The PDK used here is ASAP7 with modified .lib files: the timing, capacitance and power values were changed, while the .lef, .gds and wire RC files are unchanged. All results below are for the modified .lib, and differ from what the original PDK gives.

## src/rtl/apb_pkg.sv

```systemverilog
// Shared APB definitions: FSM state encoding and default bus widths.
// Latency: n/a (types and constants only).
// Backpressure: n/a.
package apb_pkg;

  typedef enum logic [1:0] {
    IDLE   = 2'd0,
    SETUP  = 2'd1,
    ACCESS = 2'd2
  } apb_state_t;

  localparam int APB_ADDR_WIDTH = 32;
  localparam int APB_DATA_WIDTH = 32;
  localparam int APB_TIMEOUT    = 16;

  // Width of a counter that must hold values 0 .. timeout-1.
  function automatic int apb_cnt_width(input int timeout);
    return (timeout > 1) ? $clog2(timeout) : 1;
  endfunction

endpackage

```

## src/rtl/apb_master.sv

```systemverilog
// APB master: turns a valid/ready request stream into APB SETUP/ACCESS transfers.
// Latency: response pulse 3 cycles after acceptance with zero wait states; +1 per wait state.
// Backpressure: req_ready high in IDLE, or in the ACCESS cycle that completes/times out.
//
// Ports:
//   PCLK, PRESET                          clock, synchronous active-high reset
//   req_valid/req_ready/req_write/
//   req_addr/req_wdata                    request side, accepted on valid && ready
//   rsp_valid/rsp_rdata/rsp_err           one-cycle response per completed transfer
//   PSEL/PENABLE/PWRITE/PADDR/PWDATA      APB request to the slave
//   PRDATA/PREADY/PSLVERR                 APB slave response
module apb_master
  import apb_pkg::*;
#(
  parameter int ADDR_WIDTH = APB_ADDR_WIDTH,
  parameter int DATA_WIDTH = APB_DATA_WIDTH,
  parameter int TIMEOUT    = APB_TIMEOUT
) (
  input  logic                  PCLK,
  input  logic                  PRESET,
  input  logic                  req_valid,
  output logic                  req_ready,
  input  logic                  req_write,
  input  logic [ADDR_WIDTH-1:0] req_addr,
  input  logic [DATA_WIDTH-1:0] req_wdata,
  output logic                  rsp_valid,
  output logic [DATA_WIDTH-1:0] rsp_rdata,
  output logic                  rsp_err,
  output logic                  PSEL,
  output logic                  PENABLE,
  output logic                  PWRITE,
  output logic [ADDR_WIDTH-1:0] PADDR,
  output logic [DATA_WIDTH-1:0] PWDATA,
  input  logic [DATA_WIDTH-1:0] PRDATA,
  input  logic                  PREADY,
  input  logic                  PSLVERR
);

  localparam int CNT_W = apb_cnt_width(TIMEOUT);

  apb_state_t       state;
  apb_state_t       state_nxt;
  logic [CNT_W-1:0] wait_cnt;
  logic             timeout_hit;
  logic             xfer_done;
  logic             accept;

  // Completion/acceptance decode. req_ready is the only combinational output;
  // it opens in the finishing ACCESS cycle so a new request chains straight
  // into SETUP without an IDLE bubble.
  always_comb begin
    timeout_hit = (state == ACCESS) && !PREADY && (wait_cnt == CNT_W'(TIMEOUT - 1));
    xfer_done   = (state == ACCESS) && (PREADY || timeout_hit);
    req_ready   = !PRESET && ((state == IDLE) || xfer_done);
    accept      = req_valid && req_ready;
  end

  // Next-state decode.
  always_comb begin
    state_nxt = state;
    case (state)
      IDLE:    if (accept) state_nxt = SETUP;
      SETUP:   state_nxt = ACCESS;
      ACCESS:  if (xfer_done) state_nxt = accept ? SETUP : IDLE;
      default: state_nxt = IDLE;
    endcase
  end

  // State, APB outputs and response are all registered here; PSEL/PENABLE
  // are derived from the next state so they line up with the phase.
  always_ff @(posedge PCLK) begin
    if (PRESET) begin
      state     <= IDLE;
      PSEL      <= 1'b0;
      PENABLE   <= 1'b0;
      PWRITE    <= 1'b0;
      PADDR     <= '0;
      PWDATA    <= '0;
      rsp_valid <= 1'b0;
      rsp_err   <= 1'b0;
      rsp_rdata <= '0;
      wait_cnt  <= '0;
    end else begin
      state     <= state_nxt;
      PSEL      <= (state_nxt != IDLE);
      PENABLE   <= (state_nxt == ACCESS);
      rsp_valid <= xfer_done;

      if (xfer_done) begin
        // On a timeout PREADY is low, so PSLVERR is not a qualified response.
        rsp_err   <= timeout_hit | PSLVERR;
        rsp_rdata <= (timeout_hit || PWRITE) ? '0 : PRDATA;
      end

      // Address/control only change on acceptance, which keeps them stable
      // from SETUP through the last ACCESS cycle.
      if (accept) begin
        PWRITE <= req_write;
        PADDR  <= req_addr;
        PWDATA <= req_wdata;
      end

      if (state_nxt == SETUP) begin
        wait_cnt <= '0;
      end else if ((state == ACCESS) && !xfer_done) begin
        wait_cnt <= wait_cnt + 1'b1;
      end
    end
  end

endmodule

```

## config.mk

```make
export PLATFORM = asap7
export DESIGN_NAME = apb_master
export DESIGN_NICKNAME = d
export VERILOG_FILES = /design/src/rtl/apb_pkg.sv /design/src/rtl/apb_master.sv
export SDC_FILE = /design/constraint.sdc
export NUM_CORES = 1
export LEC_CHECK = 0
export ABC_AREA = 1
export BUFFER_PORTS_ARGS = -buffer_cell BUFx4_ASAP7_75t_R
export CAP_MARGIN = 10
export CORE_MARGIN = 1
export CORE_UTILIZATION = 52
export CORNER = WC
export CTS_BUF_LIST = BUFx16f_ASAP7_75t_R
export DETAILED_ROUTE_END_ITERATION = 12
export HOLD_SLACK_MARGIN = 12.0
export PLACE_DENSITY = 0.9
export SYNTH_ARGS = -nofsm -noshare
export SYNTH_HDL_FRONTEND = slang
export SYNTH_SLANG_ARGS = --single-unit
export WC_NLDM_LIB_FILES = /design/modified/asap7sc7p5t_AO_RVT_SS_nldm_211120.lib /design/modified/asap7sc7p5t_INVBUF_RVT_SS_nldm_220122.lib /design/modified/asap7sc7p5t_OA_RVT_SS_nldm_211120.lib /design/modified/asap7sc7p5t_SIMPLE_RVT_SS_nldm_211120.lib /design/modified/asap7sc7p5t_SEQ_RVT_SS_nldm_220123.lib
```

## constraint.sdc

```tcl
# times in ps, capacitances in fF
create_clock -name PCLK -period 510 [get_ports PCLK]
set_input_delay 51 -clock PCLK [delete_from_list [all_inputs] [get_ports PCLK]]
set_output_delay 51 -clock PCLK [all_outputs]
set_load 2 [all_outputs]
```

## asap7_excerpts/config.mk

```make
# Some lines of asap7/config.mk
# The design's config.mk overrides what is set with ?=.
export DONT_USE_CELLS          = *x1p*_ASAP7* *xp*_ASAP7*
export DONT_USE_CELLS          += SDF* ICG*
export IO_PLACER_H             ?= M4
export IO_PLACER_V             ?= M5
export MIN_ROUTING_LAYER       ?= M2
export MIN_CLK_ROUTING_LAYER   ?= M4
export MAX_ROUTING_LAYER       ?= M7
```

## asap7_excerpts/tech.lef

```lef
# Some lines of asap7/lef/asap7_tech_1x_201209.lef
LAYER M2
  TYPE ROUTING ;
  DIRECTION HORIZONTAL ;
  WIDTH 0.018 ;
  PITCH 0.045 0.036 ;
END M2
LAYER M3
  TYPE ROUTING ;
  DIRECTION VERTICAL ;
  PITCH 0.036 ;
  WIDTH 0.018 ;
END M3
LAYER M4
  TYPE ROUTING ;
  DIRECTION HORIZONTAL ;
  PITCH 0.048 ;
  WIDTH 0.024 ;
END M4
LAYER M5
  TYPE ROUTING ;
  DIRECTION VERTICAL ;
  PITCH 0.048 ;
  WIDTH 0.024 ;
END M5
LAYER M6
  TYPE ROUTING ;
  DIRECTION HORIZONTAL ;
  PITCH 0.064 ;
  WIDTH 0.032 ;
END M6
LAYER M7
  TYPE ROUTING ;
  DIRECTION VERTICAL ;
  PITCH 0.064 ;
  WIDTH 0.032 ;
  TYPE ROUTING ;
  DIRECTION VERTICAL ;
END M7
# Some lines of asap7/lef/asap7sc7p5t_28_R_1x_220121a.lef
SITE asap7sc7p5t
  CLASS CORE ;
  SIZE 0.054 BY 0.270 ;
END asap7sc7p5t
```

## asap7_excerpts/setRC.tcl

```tcl
# Some lines of asap7/setRC.tcl
# kohm/um and fF/um, for estimates until the routed wires are extracted.
set_layer_rc -layer M2 -resistance 4.62311E-02 -capacitance 1.84542E-01
set_layer_rc -layer M3 -resistance 3.63251E-02 -capacitance 1.53955E-01
set_layer_rc -layer M4 -resistance 2.03083E-02 -capacitance 1.89434E-01
set_layer_rc -layer M5 -resistance 1.93005E-02 -capacitance 1.71593E-01
set_layer_rc -layer M6 -resistance 1.18619E-02 -capacitance 1.76146E-01
set_layer_rc -layer M7 -resistance 1.25311E-02 -capacitance 1.47030E-01
set_wire_rc -signal -resistance 3.23151E-02 -capacitance 1.73323E-01
set_wire_rc -clock -resistance 5.13971E-02 -capacitance 1.44549E-01
```

## asap7_excerpts/modified/cells.lib

```liberty
/* modified .lib: these are not the original PDK's values */
/* Excerpt of the modified library that the flow read. Cells: for some kinds of gate, the type with
   the most instances after synthesis of the first run. It also covers part of the worst setup path
   after synthesis of the first run. Delay tables are given for some arcs of that path, cut to the
   rows and columns near its slews and loads. Further tables are examples, with their first few
   index points only. All files have the units and conditions of the first. Other cells, attributes
   and tables are omitted. */
/* /design/modified/asap7sc7p5t_AO_RVT_SS_nldm_211120.lib (modified) */
library (asap7sc7p5t_AO_RVT_SS_nldm_211120) {
  delay_model : table_lookup;
  capacitive_load_unit (1,ff);
  leakage_power_unit : "1pW";
  time_unit : "1ps";
  voltage_unit : "1V";
  nom_voltage : 0.63;
  lu_table_template (delay_template_7x7_x1) {
    variable_1 : input_net_transition;
    variable_2 : total_output_net_capacitance;
  }
  cell (AOI21x1_ASAP7_75t_R) {
    area : 0.11664;
    pin (Y) {
      direction : output;
      function : "(!A1 * !B) + (!A2 * !B)";
      max_capacitance : 23.04;
      timing () {
        related_pin : "A2";
        timing_sense : negative_unate;
        timing_type : combinational;
        cell_rise (delay_template_7x7_x1) {
          index_1 ("10, 20, 40");
          index_2 ("0.36, 0.72, 1.44");
          values ( \
            "14.3247, 16.7418, 21.5036", \
            "16.9167, 19.3868, 24.1472", \
            "20.5601, 23.5274, 29.0431" \
          );
        }
      }
    }
    pin (A1) {
      direction : input;
      capacitance : 0.772088;
      rise_capacitance : 0.765607;
      fall_capacitance : 0.772088;
    }
    pin (A2) {
      direction : input;
      capacitance : 0.664014;
      rise_capacitance : 0.664014;
      fall_capacitance : 0.662327;
    }
    pin (B) {
      direction : input;
      capacitance : 0.799762;
      rise_capacitance : 0.799762;
      fall_capacitance : 0.79818;
    }
  }
  cell (AOI22x1_ASAP7_75t_R) {
    area : 0.1458;
    leakage_power () {
      value : 1619.09;
    }
    pin (Y) {
      direction : output;
      function : "(!A1 * !B1) + (!A1 * !B2) + (!A2 * !B1) + (!A2 * !B2)";
      max_capacitance : 46.08;
    }
    pin (A1) {
      direction : input;
      capacitance : 0.740742;
      rise_capacitance : 0.740742;
      fall_capacitance : 0.730925;
    }
    pin (A2) {
      direction : input;
      capacitance : 0.841568;
      rise_capacitance : 0.841568;
      fall_capacitance : 0.84123;
    }
    pin (B1) {
      direction : input;
      capacitance : 0.675846;
      rise_capacitance : 0.675846;
      fall_capacitance : 0.673687;
    }
    pin (B2) {
      direction : input;
      capacitance : 0.778763;
      rise_capacitance : 0.771555;
      fall_capacitance : 0.778763;
    }
  }
}
/* /design/modified/asap7sc7p5t_INVBUF_RVT_SS_nldm_220122.lib (modified) */
library (asap7sc7p5t_INVBUF_RVT_SS_nldm_211120) {
  lu_table_template (delay_template_7x7_x1) {
    variable_1 : input_net_transition;
    variable_2 : total_output_net_capacitance;
  }
  power_lut_template (power_template_7x7_x1) {
    variable_1 : input_transition_time;
    variable_2 : total_output_net_capacitance;
  }
  cell (BUFx2_ASAP7_75t_R) {
    area : 0.0729;
    leakage_power () {
      value : 2187.64;
    }
    pin (Y) {
      direction : output;
      function : "A";
      max_capacitance : 92.16;
    }
    pin (A) {
      direction : input;
      capacitance : 0.410265;
      rise_capacitance : 0.410265;
      fall_capacitance : 0.410164;
    }
  }
  cell (BUFx6f_ASAP7_75t_R) {
    area : 0.1458;
    pin (Y) {
      direction : output;
      function : "A";
      max_capacitance : 184.32;
      timing () {
        related_pin : "A";
        timing_sense : positive_unate;
        timing_type : combinational;
        cell_rise (delay_template_7x7_x1) {
          index_1 ("10, 20, 40, 80");
          index_2 ("2.88, 5.76, 11.52, 23.04");
          values ( \
            "22.6598, 26.5506, 33.2816, 46.1398", \
            "26.3512, 30.145, 36.8752, 49.7053", \
            "33.0061, 36.7757, 43.6029, 56.424", \
            "42.3828, 46.3489, 53.2731, 66.1443" \
          );
        }
      }
    }
    pin (A) {
      direction : input;
      capacitance : 0.906584;
      rise_capacitance : 0.906584;
      fall_capacitance : 0.905596;
    }
  }
  cell (INVx1_ASAP7_75t_R) {
    area : 0.04374;
    leakage_power () {
      value : 693.015;
    }
    pin (Y) {
      direction : output;
      function : "!A";
      max_capacitance : 46.08;
      internal_power () {
        related_pin : "A";
        rise_power (power_template_7x7_x1) {
          index_1 ("5, 10, 20");
          index_2 ("0.72, 1.44");
          values ( \
            "0.0920433, 0.0934642", \
            "0.0894121, 0.0914374", \
            "0.0863972, 0.0877975" \
          );
        }
      }
    }
    pin (A) {
      direction : input;
      capacitance : 0.526677;
      rise_capacitance : 0.526677;
      fall_capacitance : 0.526082;
    }
  }
  cell (INVx3_ASAP7_75t_R) {
    area : 0.0729;
    pin (Y) {
      direction : output;
      function : "!A";
      max_capacitance : 92.16;
      timing () {
        related_pin : "A";
        timing_sense : negative_unate;
        timing_type : combinational;
        cell_fall (delay_template_7x7_x1) {
          index_1 ("40, 80, 160");
          index_2 ("2.88, 5.76, 11.52");
          values ( \
            "20.4934, 27.5365, 38.1578", \
            "27.6058, 37.8144, 52.4287", \
            "37.4121, 51.7109, 72.4067" \
          );
        }
      }
    }
    pin (A) {
      direction : input;
      capacitance : 1.49437;
      rise_capacitance : 1.49437;
      fall_capacitance : 1.49222;
    }
  }
}
/* /design/modified/asap7sc7p5t_OA_RVT_SS_nldm_211120.lib (modified) */
library (asap7sc7p5t_OA_RVT_SS_nldm_211120) {
  lu_table_template (delay_template_7x7_x1) {
    variable_1 : input_net_transition;
    variable_2 : total_output_net_capacitance;
  }
  cell (OAI21x1_ASAP7_75t_R) {
    area : 0.11664;
    leakage_power () {
      value : 1832.84;
    }
    pin (Y) {
      direction : output;
      function : "(!A1 * !A2) + (!B)";
      max_capacitance : 46.08;
      timing () {
        related_pin : "A1";
        timing_sense : negative_unate;
        timing_type : combinational;
        cell_rise (delay_template_7x7_x1) {
          index_1 ("5, 10");
          index_2 ("0.72, 1.44, 2.88");
          values ( \
            "19.6457, 25.7248, 37.6962", \
            "21.4798, 27.53, 39.5875" \
          );
        }
      }
    }
    pin (A1) {
      direction : input;
      capacitance : 0.750615;
      rise_capacitance : 0.750615;
      fall_capacitance : 0.74349;
    }
    pin (A2) {
      direction : input;
      capacitance : 0.638288;
      rise_capacitance : 0.638288;
      fall_capacitance : 0.636924;
    }
    pin (B) {
      direction : input;
      capacitance : 0.852319;
      rise_capacitance : 0.851647;
      fall_capacitance : 0.852319;
    }
  }
}
/* /design/modified/asap7sc7p5t_SIMPLE_RVT_SS_nldm_211120.lib (modified) */
library (asap7sc7p5t_SIMPLE_RVT_SS_nldm_211120) {
  lu_table_template (delay_template_7x7_x1) {
    variable_1 : input_net_transition;
    variable_2 : total_output_net_capacitance;
  }
  power_lut_template (power_template_7x7_x1) {
    variable_1 : input_transition_time;
    variable_2 : total_output_net_capacitance;
  }
  cell (AND2x2_ASAP7_75t_R) {
    area : 0.08748;
    leakage_power () {
      value : 2868.24;
    }
    pin (Y) {
      direction : output;
      function : "(A * B)";
      max_capacitance : 92.16;
      timing () {
        related_pin : "A";
        timing_sense : positive_unate;
        timing_type : combinational;
        cell_rise (delay_template_7x7_x1) {
          index_1 ("5, 10");
          index_2 ("1.44, 2.88, 5.76");
          values ( \
            "37.9643, 45.5766, 58.9841", \
            "39.8775, 47.486, 60.9029" \
          );
        }
      }
    }
    pin (A) {
      direction : input;
      capacitance : 0.371422;
      rise_capacitance : 0.371422;
      fall_capacitance : 0.362838;
    }
    pin (B) {
      direction : input;
      capacitance : 0.407022;
      rise_capacitance : 0.406607;
      fall_capacitance : 0.407022;
    }
  }
  cell (NAND2x1_ASAP7_75t_R) {
    area : 0.08748;
    leakage_power () {
      value : 754.726;
    }
    pin (Y) {
      direction : output;
      function : "(!A) + (!B)";
      max_capacitance : 46.08;
      timing () {
        related_pin : "B";
        timing_sense : negative_unate;
        timing_type : combinational;
        cell_fall (delay_template_7x7_x1) {
          index_1 ("10, 20, 40");
          index_2 ("0.72, 1.44, 2.88");
          values ( \
            "10.375, 13.4982, 19.6632", \
            "13.2427, 16.8016, 22.9625", \
            "17.0935, 21.9806, 29.674" \
          );
        }
      }
      internal_power () {
        related_pin : "B";
        rise_power (power_template_7x7_x1) {
          index_1 ("5, 10, 20");
          index_2 ("0.72, 1.44");
          values ( \
            "0.215219, 0.221951", \
            "0.20638, 0.214809", \
            "0.199516, 0.204063" \
          );
        }
      }
    }
    pin (A) {
      direction : input;
      capacitance : 0.767666;
      rise_capacitance : 0.767666;
      fall_capacitance : 0.740709;
    }
    pin (B) {
      direction : input;
      capacitance : 0.767289;
      rise_capacitance : 0.767212;
      fall_capacitance : 0.767289;
    }
  }
  cell (NOR2x1_ASAP7_75t_R) {
    area : 0.08748;
    leakage_power () {
      value : 1487.78;
    }
    pin (Y) {
      direction : output;
      function : "(!A * !B)";
      max_capacitance : 46.08;
      timing () {
        related_pin : "A";
        timing_sense : negative_unate;
        timing_type : combinational;
        cell_fall (delay_template_7x7_x1) {
          index_1 ("20, 40, 80");
          index_2 ("0.72, 1.44, 2.88");
          values ( \
            "16.0133, 19.4286, 25.9932", \
            "21.766, 26.0773, 33.0834", \
            "29.9757, 35.7702, 45.2606" \
          );
        }
      }
    }
    pin (A) {
      direction : input;
      capacitance : 0.846185;
      rise_capacitance : 0.821783;
      fall_capacitance : 0.846185;
    }
    pin (B) {
      direction : input;
      capacitance : 0.860089;
      rise_capacitance : 0.860089;
      fall_capacitance : 0.858538;
    }
  }
  cell (XOR2x2_ASAP7_75t_R) {
    area : 0.16038;
    leakage_power () {
      value : 3192.78;
    }
    pin (Y) {
      direction : output;
      function : "(A * !B) + (!A * B)";
      max_capacitance : 92.16;
      timing () {
        related_pin : "A";
        timing_sense : positive_unate;
        timing_type : combinational;
        when : "!B";
        cell_rise (delay_template_7x7_x1) {
          index_1 ("5, 10, 20");
          index_2 ("1.44, 2.88");
          values ( \
            "34.0164, 40.3038", \
            "35.5164, 41.7903", \
            "38.1002, 44.3739" \
          );
        }
      }
    }
    pin (A) {
      direction : input;
      capacitance : 0.855728;
      rise_capacitance : 0.791342;
      fall_capacitance : 0.855728;
    }
    pin (B) {
      direction : input;
      capacitance : 0.910168;
      rise_capacitance : 0.910168;
      fall_capacitance : 0.902084;
    }
  }
}
/* /design/modified/asap7sc7p5t_SEQ_RVT_SS_nldm_220123.lib (modified) */
library (asap7sc7p5t_SEQ_RVT_SS_nldm_220123) {
  lu_table_template (delay_template_7x7) {
    variable_1 : input_net_transition;
    variable_2 : total_output_net_capacitance;
  }
  power_lut_template (passive_power_template_7x1) {
    variable_1 : input_transition_time;
  }
  cell (DFFHQNx1_ASAP7_75t_R) {
    area : 0.2916;
    leakage_power () {
      value : 2896.38;
    }
    pin (QN) {
      direction : output;
      function : "IQN";
      max_capacitance : 46.08;
      timing () {
        related_pin : "CLK";
        timing_sense : non_unate;
        timing_type : rising_edge;
        cell_rise (delay_template_7x7) {
          index_1 ("5, 10");
          index_2 ("2.88, 5.76, 11.52");
          values ( \
            "88.1563, 109.056, 146.675", \
            "89.946, 110.842, 148.464" \
          );
        }
      }
    }
    pin (CLK) {
      direction : input;
      capacitance : 0.312647;
      rise_capacitance : 0.312597;
      fall_capacitance : 0.312647;
      internal_power () {
        when : "(!D * !QN)";
        fall_power (passive_power_template_7x1) {
          index_1 ("5, 10");
          values ( \
            "0.681466, 0.67829" \
          );
        }
      }
    }
    pin (D) {
      direction : input;
      capacitance : 0.367308;
      rise_capacitance : 0.367308;
      fall_capacitance : 0.36306;
    }
    ff (IQN,IQNN) {
      clocked_on : "CLK";
      next_state : "!D";
    }
  }
}
```

(results with the modified .lib)
==> After elaboration in Yosys (flattened, before gate mapping) <==
Cells that the tools add are included.
{ "op_classes": {"n_addsub": 1, "n_eq_ne": 5, "muxes": 5, "bitwise_logic": 1, "n_reduce_logical": 15} }
{ "ops": {"columns": ["cell", "count"], "rows": [
  ["32-bit two-way mux", 1],
  ["1-bit logical AND", 6],
  ["2-bit one-hot mux with 3 select lines", 1],
  ["4-bit by 1-bit adder with 4-bit output (second input constant)", 1],
  ["2-bit by 1-bit == test with 1-bit output (second input constant)", 2],
  ["2-bit == test (second input constant)", 2],
  ["4-bit == test (second input constant)", 1],
  ["2-bit two-way mux", 2],
  ["1-bit logical NOT", 3],
  ["1-bit logical OR", 3],
  ["2-bit logical NOT", 1],
  ["2-bit nonzero test", 1],
  ["2-bit OR reduction", 1],
  ["1-bit two-way mux", 1],
  ["1-bit bitwise OR", 1]
]} }
{ "word_totals": {"ff_bits": 107, "input_bits": 102, "out_inout_bits": 102, "wordCells": 37} }

==> Logic depth before layout (Yosys ltp) <==
Gate-level depths: netlist of the first run.
{ "depth": {"word_depth": 13, "mapped_depth": 11} }

==> Worst setup path after synthesis of the first run <==
OpenSTA, ideal clock, no wires.
{ "synth_timing": {"kind": "register -> register", "from": "register PENABLE (netlist name)", "to": "register PADDR[0]", "arrival_time_ps": 368.1, "path_slack_ps": 112.9, "path_stages_with_launch": 12, "synth_period_minus_slack_ps": 397.1, "cell_sequence": "DFFHQNx1 INVx3 NAND2x2 NOR2x1 AOI21x1 BUFx6f NAND2x1 AOI21x1 BUFx6f BUFx12f NAND2x1 NAND2x2"} }
{ "synth_rtl": {"columns": ["item", "line", "rtl"], "rows": [
  ["end signal: assignment", "apb_master.sv:99", "PADDR <= req_addr;"],
  ["end: declaration", "apb_master.sv:32", "output logic [ADDR_WIDTH-1:0] PADDR,"]
]} }

==> Worst setup path after layout of the first run <==
{ "layout_timing": {"from": "register state[0]", "to": "output port req_ready"} }
{ "layout_between": {"elab_chain_cells": 7} }
{ "layout_lines": {"columns": ["item", "line", "rtl"], "rows": [
  ["start: declaration", "apb_master.sv:41", "apb_state_t state;"],
  ["start signal: assignment", "apb_master.sv:84", "state <= state_nxt;"],
  ["2-bit == test", "apb_master.sv:52, apb_master.sv:53", null],
  ["1-bit logical AND (2 in series)", "apb_master.sv:52", "timeout_hit = (state == ACCESS) && !PREADY && (wait_cnt == CNT_W'(TIMEOUT - 1));"],
  ["1-bit logical OR", "apb_master.sv:53", "xfer_done = (state == ACCESS) && (PREADY || timeout_hit);"],
  ["1-bit logical AND", "apb_master.sv:53", null],
  ["1-bit logical OR (*)", "apb_master.sv:54", "req_ready = !PRESET && ((state == IDLE) || xfer_done);"],
  ["1-bit logical AND (*)", "apb_master.sv:54", null],
  ["end: declaration", "apb_master.sv:22", "output logic req_ready,"]
]} }
Every way passes the cells marked *; elsewhere a longest branch is shown, timed or not.

==> Use of the excerpt's cells after synthesis of the first run <==
{ "synth_cell_usage": {"columns": ["cell_type", "count", "total_area_um2"], "rows": [
  ["INVx1", 114, 4.986],
  ["DFFHQNx1", 106, 30.910],
  ["NAND2x1", 83, 7.261],
  ["NOR2x1", 36, 3.149],
  ["AOI22x1", 33, 4.811],
  ["BUFx2", 15, 1.094],
  ["AOI21x1", 12, 1.400],
  ["BUFx6f", 4, 0.583],
  ["XOR2x2", 2, 0.321],
  ["OAI21x1", 2, 0.233],
  ["AND2x2", 2, 0.175],
  ["INVx3", 1, 0.073],
  ["types not in the excerpt (11)", 140, 21.199],
  ["total", 550, 76.195]
]} }

==> Worst setup path after synthesis of the first run, arc by arc <==
OpenSTA, ideal clock, no wires.
{ "synth_path_start": {"kind": "register -> register", "launch_clock_arrival_ps": 0.0} }
{ "synth_arcs": {"columns": ["cell_type", "pins", "edge_in_out", "input_transition_ps", "load_fF", "arc_delay_ps", "t_out_ps"], "rows": [
  ["DFFHQNx1", "CLK->QN", "rise->rise", 0.0, 4.47, 97.9, 97.9],
  ["INVx3", "A->Y", "rise->fall", 79.2, 3.58, 29.9, 127.8],
  ["NAND2x2", "B->Y", "fall->rise", 32.1, 1.50, 20.7, 148.5],
  ["NOR2x1", "A->Y", "rise->fall", 30.4, 1.39, 22.6, 171.2],
  ["AOI21x1", "A2->Y", "fall->rise", 23.3, 0.91, 21.3, 192.5],
  ["BUFx6f", "A->Y", "rise->rise", 32.8, 5.37, 33.9, 226.4],
  ["NAND2x1", "B->Y", "rise->fall", 19.7, 0.66, 12.9, 239.3],
  ["AOI21x1", "A2->Y", "fall->rise", 15.3, 1.38, 22.5, 261.8],
  ["BUFx6f", "A->Y", "rise->rise", 33.4, 12.25, 42.2, 304.0],
  ["BUFx12f", "A->Y", "rise->rise", 35.6, 7.67, 33.2, 337.1],
  ["NAND2x1", "B->Y", "rise->fall", 17.1, 1.58, 16.5, 353.6],
  ["NAND2x2", "B->Y", "fall->rise", 23.4, 0.37, 14.4, 368.1]
]} }
{ "synth_path_end": {"arrival_time_ps": 368.1, "required_ps": 481.0, "path_slack_ps": 112.9} }

(results with the modified .lib)
==> results of run 1 <==
## sequential cells by signal (all words and copies together) (netlist names)
name,cells
rsp_err,1
rsp_valid,1
wait_cnt,4
PWDATA,32
PSEL,1
PWRITE,1
state,1
PENABLE,1
rsp_rdata,32
PADDR,32
## cell families (layout without fill, tap and decap cells)
logic type / after synthesis / in the layout / share of synthesized area, %
AO/OA/AOI/OAI: 51 / 51 / 9.03
XOR/XNOR: 3 / 3 / 0.631
buffers and inverters: 150 / 343 / 11.9
flip-flops: 106 / 106 / 40.6
AND/OR/NAND/NOR: 240 / 240 / 37.9
## worst paths after layout
check                                start            end  slack, ps  depth (start not counted)
worst max-delay path              state[0]      req_ready         37                          6
worst min-delay path            PRDATA[21]  rsp_rdata[21]         30                          3
worst max register to register    state[0]       PADDR[3]         53                          8
worst min register to register   PWDATA[3]      PWDATA[3]         94                          3
## placed cells by master (no fill, tap or decap), drive strengths merged
master and count:
INV 122, NOR2 36, OAI21 2, BUF 221, AND3 1, XNOR2 1, NAND3 65, XOR2 2
AOI211 1, DFFHQN 106, AO21 3, AOI21 12, NOR3 2, AOI22 33, NAND2 134, AND2 2
## per-layer routing
metal	GRT usage, %	up-vias
M4	3.76	142
M3	17.5	312
M7	0	-
M2	17.7	2554
M6	0	0
M1	-	2032
M5	5.51	0
## layout make-up
type                    instances  area, µm²  area share, %
inverters                     115       5.06           5.07
clock inverters                 7      0.452          0.453
clock buffers                   9       2.89           2.89
well taps                      88       2.57           2.57
repair buffers                212       21.8           21.8
multi-input cells             294       36.2           36.3
flip-flops and latches        106       30.9           30.9
## report_power, final
group	switching, mW	internal [mW]
logic	0.0427	0.0468
registers	0.00293	0.316
clock network	0.0573	0.0998
total	0.103	0.463
## worst reg2reg max path, stage delays in order, from the launching register on
cell	delay [ps]
DFFHQNx1	95
INVx1	43
NOR3x1	34
AOI21x1	38
NAND2x1	21
AOI21x1	22
BUFx6f	78
NAND2x1	82
NAND2x2	22
==> metrics.cfg, run 1 <==
[route]
wl_m4_um = 154
first_pass_iters = 4
ant_nets = 0
drtIter0Drc = 49
vias_per_cell = 6.06
drc = 0
wl_m3_um = 665
wl_m2_um = 485
routed.top_layer = M5
vias = 5040
post_drt_wl_per_cell_um = 1.73
drt_wl_total_um = 1440

[sta]
hold_ws_ps = 29.6
setup_slack_ps = 36.5
rsz0062_at_grt = false
setup_violations = 0
post-route-min-period_ps = 473
fin_skew_ps = 3.71
finalHoldViolCount = 0
timing.final.max_slew_violations = 0
period_share_pct = 92.8
worst_slew_pin_slew_ps = 201
slew_headroom_pct = 37.3
fin_tns_setup_ps = 0
fmax_mhz = 2110

[grt]
grt_pass1_wl_um = 2310
grt_max_degree = 66
grt_usage_pct = 9.05
grt_pass1_vias = 5053
grt-ovfl-total = 0

[clocking]
clockBufferDepth = 2
clk_pin_slew_ps = 16
cts_sinks = 106
hold_buffers = 1
insertion_delay_ps = 62
cts-buffers-inserted = 9
post_cts_resized = 0
root_buffer = BUFx16f
cts_setup_buffers = 0
cts_tree = built
htree_num_levels = 3

[pwr]
power_uw = 567
ir_worst_vdd_v = 0.00204
p_per_area_nw_per_um2 = 5680
cellLeakagePower_nw = 1370

[layout]
finalInstanceArea_um2 = 99.9
layout-drive-gt1-share_pct = 38.1
final_cell_count_no_fill = 831
final_util_pct = 69.8
finalNetCount = 840
fillCellCount = 656
insertedDiodeCount = 0
syn_to_final_growth_pct = 31.1

[yosys]
syn_inst = 550
yosysMostFrequentCell = INVx1
syn-num-nets = 652
yosysWarnings = 1
postSynth.asyncResetShare_pct = 0
ys_ff_latch = 106
synth_top_area_share_pct = 40.6
syn-cell-area_um2 = 76.2
yosysUniqueCellTypes = 23
ys_top_cells_by_count = INVx1 (114), DFFHQNx1 (106), NAND2x1 (83)
synthTopCellsByArea = DFFHQNx1 (41%), NAND3x1 (14%), NAND2x2 (9.8%)
yosysSeqAreaShare_pct = 40.6
ys.flop_type = DFFHQNx1
synth.avg_cell_area_um2 = 0.139
synth.largest_area_cell = DFFHQNx1

[worst_setup_path]
critPathSlowestCell = DFFHQNx1
critPathBufInv = 3
crit_type = flip-flop to output port
crit_family = buffers and inverters
cp-end-kind = output port
crit_path_start_kind = flip-flop
slowest_delay_ps = 95
required_ps = 459
crit_path_cell_trace = INVx1, NOR3x1, AOI21x1, AOI21x1, BUFx6f, BUFx4
crit_fanout = 28
cp_common_cell = AOI21x1
arrival_ps = 422

[placement]
port_buffers = 203
pre_cts_ws_ps = 70.5
routabilityCongestion = 0.565
hpwl_um = 1120
postPlaceCellArea_um2 = 96.5
place_inst = 814

[run_status]
status = completed

[floorplan]
die_w_um = 14.1
core_um2 = 143
initial_utilization_pct = 53.3
num_io_pins = 204
die_h_um = 14.1
rows = 44
die-area_um2 = 199

[job]
drv_cap = 0

[hold_path]
hold_class = input port to flip-flop

Power figures use the tool's default switching activity.
==> run 2, diff against run 1 <==
- CTS_CLUSTER_SIZE: not set -> 10
- clock period: 510 -> 440 ps (I/O delays scaled with it)
(results with the modified .lib)
==> metrics.cfg, run 2 (synthesis results as in run 1) <==
[worst_setup_path]
crit_type = flip-flop to output port
crit_path_start_kind = flip-flop
cp-end-kind = output port
crit_fanout = 10  ; -64%
required_ps = 396  ; -63 ps
arrival_ps = 382  ; -41 ps

[sta]
post-route-min-period_ps = 426
slew_headroom_pct = 24.5  ; -13 points
fin_skew_ps = 4.17  ; +0.455 ps
fmax_mhz = 2350
setup_violations = 0  ; unchanged
period_share_pct = 96.8
finalHoldViolCount = 0  ; unchanged
worst_slew_pin_slew_ps = 241  ; +40.9 ps
timing.final.max_slew_violations = 0  ; unchanged
hold_ws_ps = 23.1  ; -6.49 ps

[floorplan]
core_um2 = 143  ; unchanged
initial_utilization_pct = 53.3  ; unchanged
num_io_pins = 204  ; unchanged
die-area_um2 = 199  ; unchanged
die_w_um = 14.1  ; unchanged
die_h_um = 14.1  ; unchanged
rows = 44  ; unchanged

[layout]
final_cell_mix = BUFx4 (204), INVx1 (115), DFFHQNx1 (106)
final_common_cell = BUFx4
syn_to_final_growth_pct = 32.3
finalNetCount = 848  ; +0.95%
largestRegisters = PADDR: 32 flops, PWDATA: 32 flops, rsp_rdata: 32 flops
layout-drive-gt1-share_pct = 38.9  ; +0.79 points
insertedDiodeCount = 0  ; unchanged

[clocking]
clockBufferDepth = 2  ; unchanged
clk_pin_slew_ps = 16  ; about the same
cts_tree = built
insertion_delay_ps = 62  ; about the same
htree_num_levels = 3  ; unchanged
cts_sinks = 106  ; unchanged
cts-buffers-inserted = 9  ; unchanged
root_buffer = BUFx16f

[hold_path]
hold_class = input port to flip-flop

[placement]
hpwl_um = 1210  ; +7.8%
port_buffers = 203  ; unchanged
routabilityCongestion = 0.589  ; +4.2%

[route]
drtIter0Drc = 69  ; +41%
wl_m4_um = 165  ; +7.1%
post_drt_wl_per_cell_um = 1.83  ; +5.6%
wl_m2_um = 498  ; +2.7%
ant_nets = 0  ; unchanged
vias_per_cell = 6.07  ; about the same
drc = 0  ; unchanged
vias = 5093  ; +1.1%
wl_m3_um = 738  ; +11%
drt_wl_total_um = 1540  ; +6.6%
first_pass_iters = 3  ; -1

[grt]
grt-ovfl-total = 0  ; unchanged
grt_usage_pct = 9.58  ; +0.53 points
grt_max_degree = 71  ; +7.6%
grt_pass1_vias = 5172  ; +2.4%
grt_pass1_wl_um = 2450  ; +6.2%

[pwr]
p_sw_share_pct = 18.3  ; +0.16 points
p_per_area_nw_per_um2 = 6560  ; +16%
p_seq_share_pct = 56.0  ; -0.3 points
power_uw = 662  ; +17%
ir_worst_vdd_v = 0.00275  ; +35%
pwr-share-comb_pct = 16.4  ; +0.4 points
switchingPower_uw = 121  ; +18%
clockPowerShare_pct = 27.6  ; about the same
p_int_uw = 539  ; +16%
cellLeakagePower_nw = 1390  ; +1.7%

[job]
drv_cap = 0  ; unchanged

[run_status]
status = completed

## run 2: stage by stage
stage	TNS [ps]	util (%)	setup WS, ps	instance area [µm²]	instances
floorplan	0	-	42.9	76.2	550
global placement	0	67.8	39.5	97.0	819
detailed placement	0	67.8	32.3	97.0	819
CTS	0	70.2	7.99	100	836
global route	-1.18	70.5	-1.18	101	839
finish	0	70.5	14.1	101	839
## run 2: power by group through the flow
stage | combinational [mW] | clock [mW] | sequential (mW)
floorplan | 0.0657 | 0 | 0.378
global placement | 0.106 | 0 | 0.379
detailed placement | 0.107 | 0 | 0.379
CTS | 0.108 | 0.186 | 0.370
global route | 0.114 | 0.192 | 0.370
finish | 0.109 | 0.183 | 0.370
## run 2: final cells by class
cell class              instances  area, µm²
multi-input cells             294       36.2
fillers                       673       42.3
inverters                     115       5.06
repair buffers                220       22.7
clock inverters                 7      0.467
well taps                      88       2.57
flip-flops and latches        106       30.9
clock buffers                   9       2.89
## run 2: final timing paths
check	depth (start not counted)	slack (ps)	start	end
setup reg to reg	9	31	PENABLE	PADDR[11]
setup / recovery	7	14	state[0]	req_ready
hold / removal	3	23	PRDATA[24]	rsp_rdata[24]
hold reg to reg	3	94	rsp_rdata[0]	rsp_rdata[0]
## run 2: critical path, cell delays in order (launching register included)
cell      delay [ps]
DFFHQNx1          77
BUFx3             39
NAND2x2           20
NOR2x1            21
AOI21x1           33
AOI21x1           34
BUFx10            48
BUFx4             46
## run 2: what timing repair did
| action | 4_1_cts | 5_1_grt |
|---|---|---|
| gates cloned | 0 | 1 |
| hold buffers | 0 | 0 |
| setup buffers | 1 | 2 |
| pin swaps | 0 | 1 |
| setup endpoints to repair | 1 | 1 |
| resized for setup | 0 | 1 |
## run 2: layer usage
layer	track usage, %	share of wire [%]
M5	5.28	8.7
M2	18.6	32
M4	4.13	11
M3	18.9	48
M6	0	0
M7	0	0
==> run 3, diff against run 2 <==
- ABC_AREA: 1 -> not set
- CORE_UTILIZATION: 52 -> 50
- PLACE_DENSITY: 0.9 -> 0.89
(results with the modified .lib)
==> metrics.cfg, run 3 <==
[hold_path]
hold_class = input port to flip-flop

[placement]
routabilityCongestion = 0.573  ; -2.8%
port_buffers = 203  ; unchanged
hpwl_um = 1110  ; -8.2%

[layout]
syn_to_final_growth_pct = 33.0
layout-drive-gt1-share_pct = 42.7  ; +3.9 points
final_common_cell = BUFx4
finalNetCount = 794  ; -6.4%
fillCellCount = 634  ; -5.8%
insertedDiodeCount = 0  ; unchanged
final_cell_mix = BUFx4 (203), DFFHQNx1 (106), INVx1 (106)
largestRegisters = PADDR: 32 flops, PWDATA: 32 flops, rsp_rdata: 32 flops

[sta]
hold_ws_ps = 26.1  ; +2.93 ps
period_share_pct = 103  ; +6.3 points
timing.final.max_slew_violations = 0  ; unchanged
rsz0062_at_grt = true
finalHoldViolCount = 0  ; unchanged
fmax_mhz = 2200  ; -6.1%
fin_skew_ps = 3.80  ; -0.366 ps
setup_violations = 17  ; +17
worst_slew_pin_slew_ps = 138  ; -104 ps
slew_headroom_pct = 57.0  ; +32 points
post-route-min-period_ps = 454  ; +27.8 ps
fin_tns_setup_ps = -45.0  ; -45.0 ps
setup_slack_ps = -13.7  ; -27.8 ps

[worst_setup_path]
required_ps = 480  ; +84 ps
cp-end-kind = flip-flop
crit_path_start_kind = flip-flop
crit_fanout = 21  ; +11
arrival_ps = 494  ; +112 ps
crit_type = flip-flop to flip-flop
crit_family = simple AND/OR/NAND/NOR gates
critPathSlowestCell = OR5x1
critPathBufInv = 2  ; -1
crit_path_cell_trace = OR3x1, OR5x1, AO31x2, BUFx6f, BUFx12f, NAND2x1, OA211x2
r2r_slack_ps = -14  ; -45 ps
slowest_delay_ps = 99  ; +22 ps

[clocking]
insertion_delay_ps = 62  ; about the same
root_buffer = BUFx16f
cts_tree = built
clockBufferDepth = 2  ; unchanged
htree_num_levels = 3  ; unchanged
cts-buffers-inserted = 9  ; unchanged
clk_pin_slew_ps = 15  ; about the same
cts_sinks = 106  ; unchanged

[grt]
grt_usage_pct = 9.76  ; +0.19 points
grt-ovfl-total = 0  ; unchanged
grt_pass1_vias = 4832  ; -6.6%
grt_pass1_wl_um = 2270  ; -7.4%
grt_max_degree = 45  ; -37%

[yosys]
ys_ff_latch = 106  ; unchanged
syn-cell-area_um2 = 66.5  ; -13%
synthTopCellsByArea = DFFHQNx1 (46%), BUFx3 (8.8%), AND3x1 (8.4%)
yosysMostFrequentCell = DFFHQNx1
syn-num-nets = 649  ; -0.46%
yosysWarnings = 1  ; unchanged
synth.largest_area_cell = DFFHQNx1
synth_top_area_share_pct = 46.5  ; +5.9 points
postSynth.asyncResetShare_pct = 0  ; unchanged
ys.flop_type = DFFHQNx1
yosysSeqAreaShare_pct = 46.5  ; +5.9 points
synth.avg_cell_area_um2 = 0.122  ; -12%
yosysUniqueCellTypes = 22  ; -4.3%
syn_inst = 547  ; -0.55%
ys_top_cells_by_count = DFFHQNx1 (106), INVx1 (105), BUFx3 (67)

[route]
vias_per_cell = 6.25  ; +2.9%
wl_m4_um = 215  ; +30%
ant_nets = 0  ; unchanged
drc = 0  ; unchanged
wl_m3_um = 678  ; -8.1%
drt_wl_total_um = 1490  ; -3.1%
vias = 4868  ; -4.4%
first_pass_iters = 4  ; +1
post_drt_wl_per_cell_um = 1.91  ; +4.4%
drtIter0Drc = 147  ; +110%
wl_m2_um = 496  ; -0.40%

[pwr]
p_per_area_nw_per_um2 = 7010  ; +6.8%
p_seq_share_pct = 59.2  ; +3.2 points
p_int_uw = 526  ; -2.5%
pwr-share-comb_pct = 12.5  ; -3.9 points
switchingPower_uw = 92.8  ; -23%
ir_worst_vdd_v = 0.00343  ; +25%
clockPowerShare_pct = 28.3  ; +0.7 points
cellLeakagePower_nw = 1540  ; +10%
p_sw_share_pct = 15.0  ; -3.3 points

[run_status]
violations = negative setup slack
status = finished with violations

[floorplan]
initial_utilization_pct = 51.0  ; -2.3 points
die-area_um2 = 183  ; -7.9%
die_w_um = 13.5  ; -4.0%
core_um2 = 130  ; -8.8%
rows = 42  ; -4.5%
die_h_um = 13.5  ; -4.0%
num_io_pins = 204  ; unchanged

[job]
drv_cap = 0  ; unchanged

## run 3: area by class of cell
| type | count | area [µm²] | share of cell area (%) |
|---|---|---|---|
| multi-input cells | 231 | 21.9 | 24.7 |
| clock buffers | 9 | 2.89 | 3.26 |
| well taps | 84 | 2.45 | 2.77 |
| inverters | 106 | 4.74 | 5.36 |
| clock inverters | 5 | 0.262 | 0.297 |
| repair buffers | 238 | 25.3 | 28.6 |
| flip-flops and latches | 106 | 30.9 | 34.9 |
## run 3: power groups by stage
stage / registers (mW) / clock network (mW) / logic (mW)
finish: 0.367 / 0.176 / 0.0774
global route: 0.367 / 0.184 / 0.0809
CTS: 0.367 / 0.177 / 0.0747
detailed placement: 0.375 / 0 / 0.0729
global placement: 0.375 / 0 / 0.0717
floorplan: 0.375 / 0 / 0.0458
## run 3: metrics by stage
step | setup WS [ps] | area, µm² | instances | total power, mW | utilization (%)
6_report | -13.7 | 88.5 | 779 | 0.620 | 67.8
3_5_place_dp | -8.61 | 82.7 | 750 | 0.448 | 63.4
3_3_place_gp | -6.54 | 82.7 | 750 | 0.447 | 63.4
2_1_floorplan | -45.2 | 66.7 | 547 | 0.421 | -
5_1_grt | -27.0 | 88.5 | 779 | 0.632 | 67.8
4_1_cts | -27.9 | 86.6 | 769 | 0.619 | 66.4
## run 3: repair_timing
item / CTS / global route
resized for setup: 8 / 18
setup buffers: 2 / 7
hold buffers: 1 / 0
setup endpoints to repair: 11 / 98
cloned: 2 / 3
endpoints found under the hold margin: 2 / 0
pin swaps: 47 / 4
## run 3: kinds of logic (layout without fill, tap and decap cells)
logic type | Yosys count | after routing | synth area share, %
buf+inv | 210 | 358 | 20.8
simple gates | 122 | 122 | 16.2
compound gates | 109 | 109 | 16.5
flops | 106 | 106 | 46.5
## run 3: worst paths after layout
check | startpoint | to | cells after the start
setup reg to reg | wait_cnt[3] | PADDR[31] | 7
hold / removal | req_addr[4] | PADDR[4] | 2
setup / recovery | wait_cnt[3] | PADDR[31] | 7
hold reg to reg | wait_cnt[3] | wait_cnt[3] | 2
## run 3: layer usage
layer / share of wire [%] / global-route usage, % / vias up
M2: 33 / 18.0 / 2443
M6: 0 / 0 / 0
M1: - / - / 1981
M7: 0 / 0 / -
M3: 46 / 18.7 / 338
M5: 6.5 / 4.41 / 2
M4: 14 / 7.11 / 104
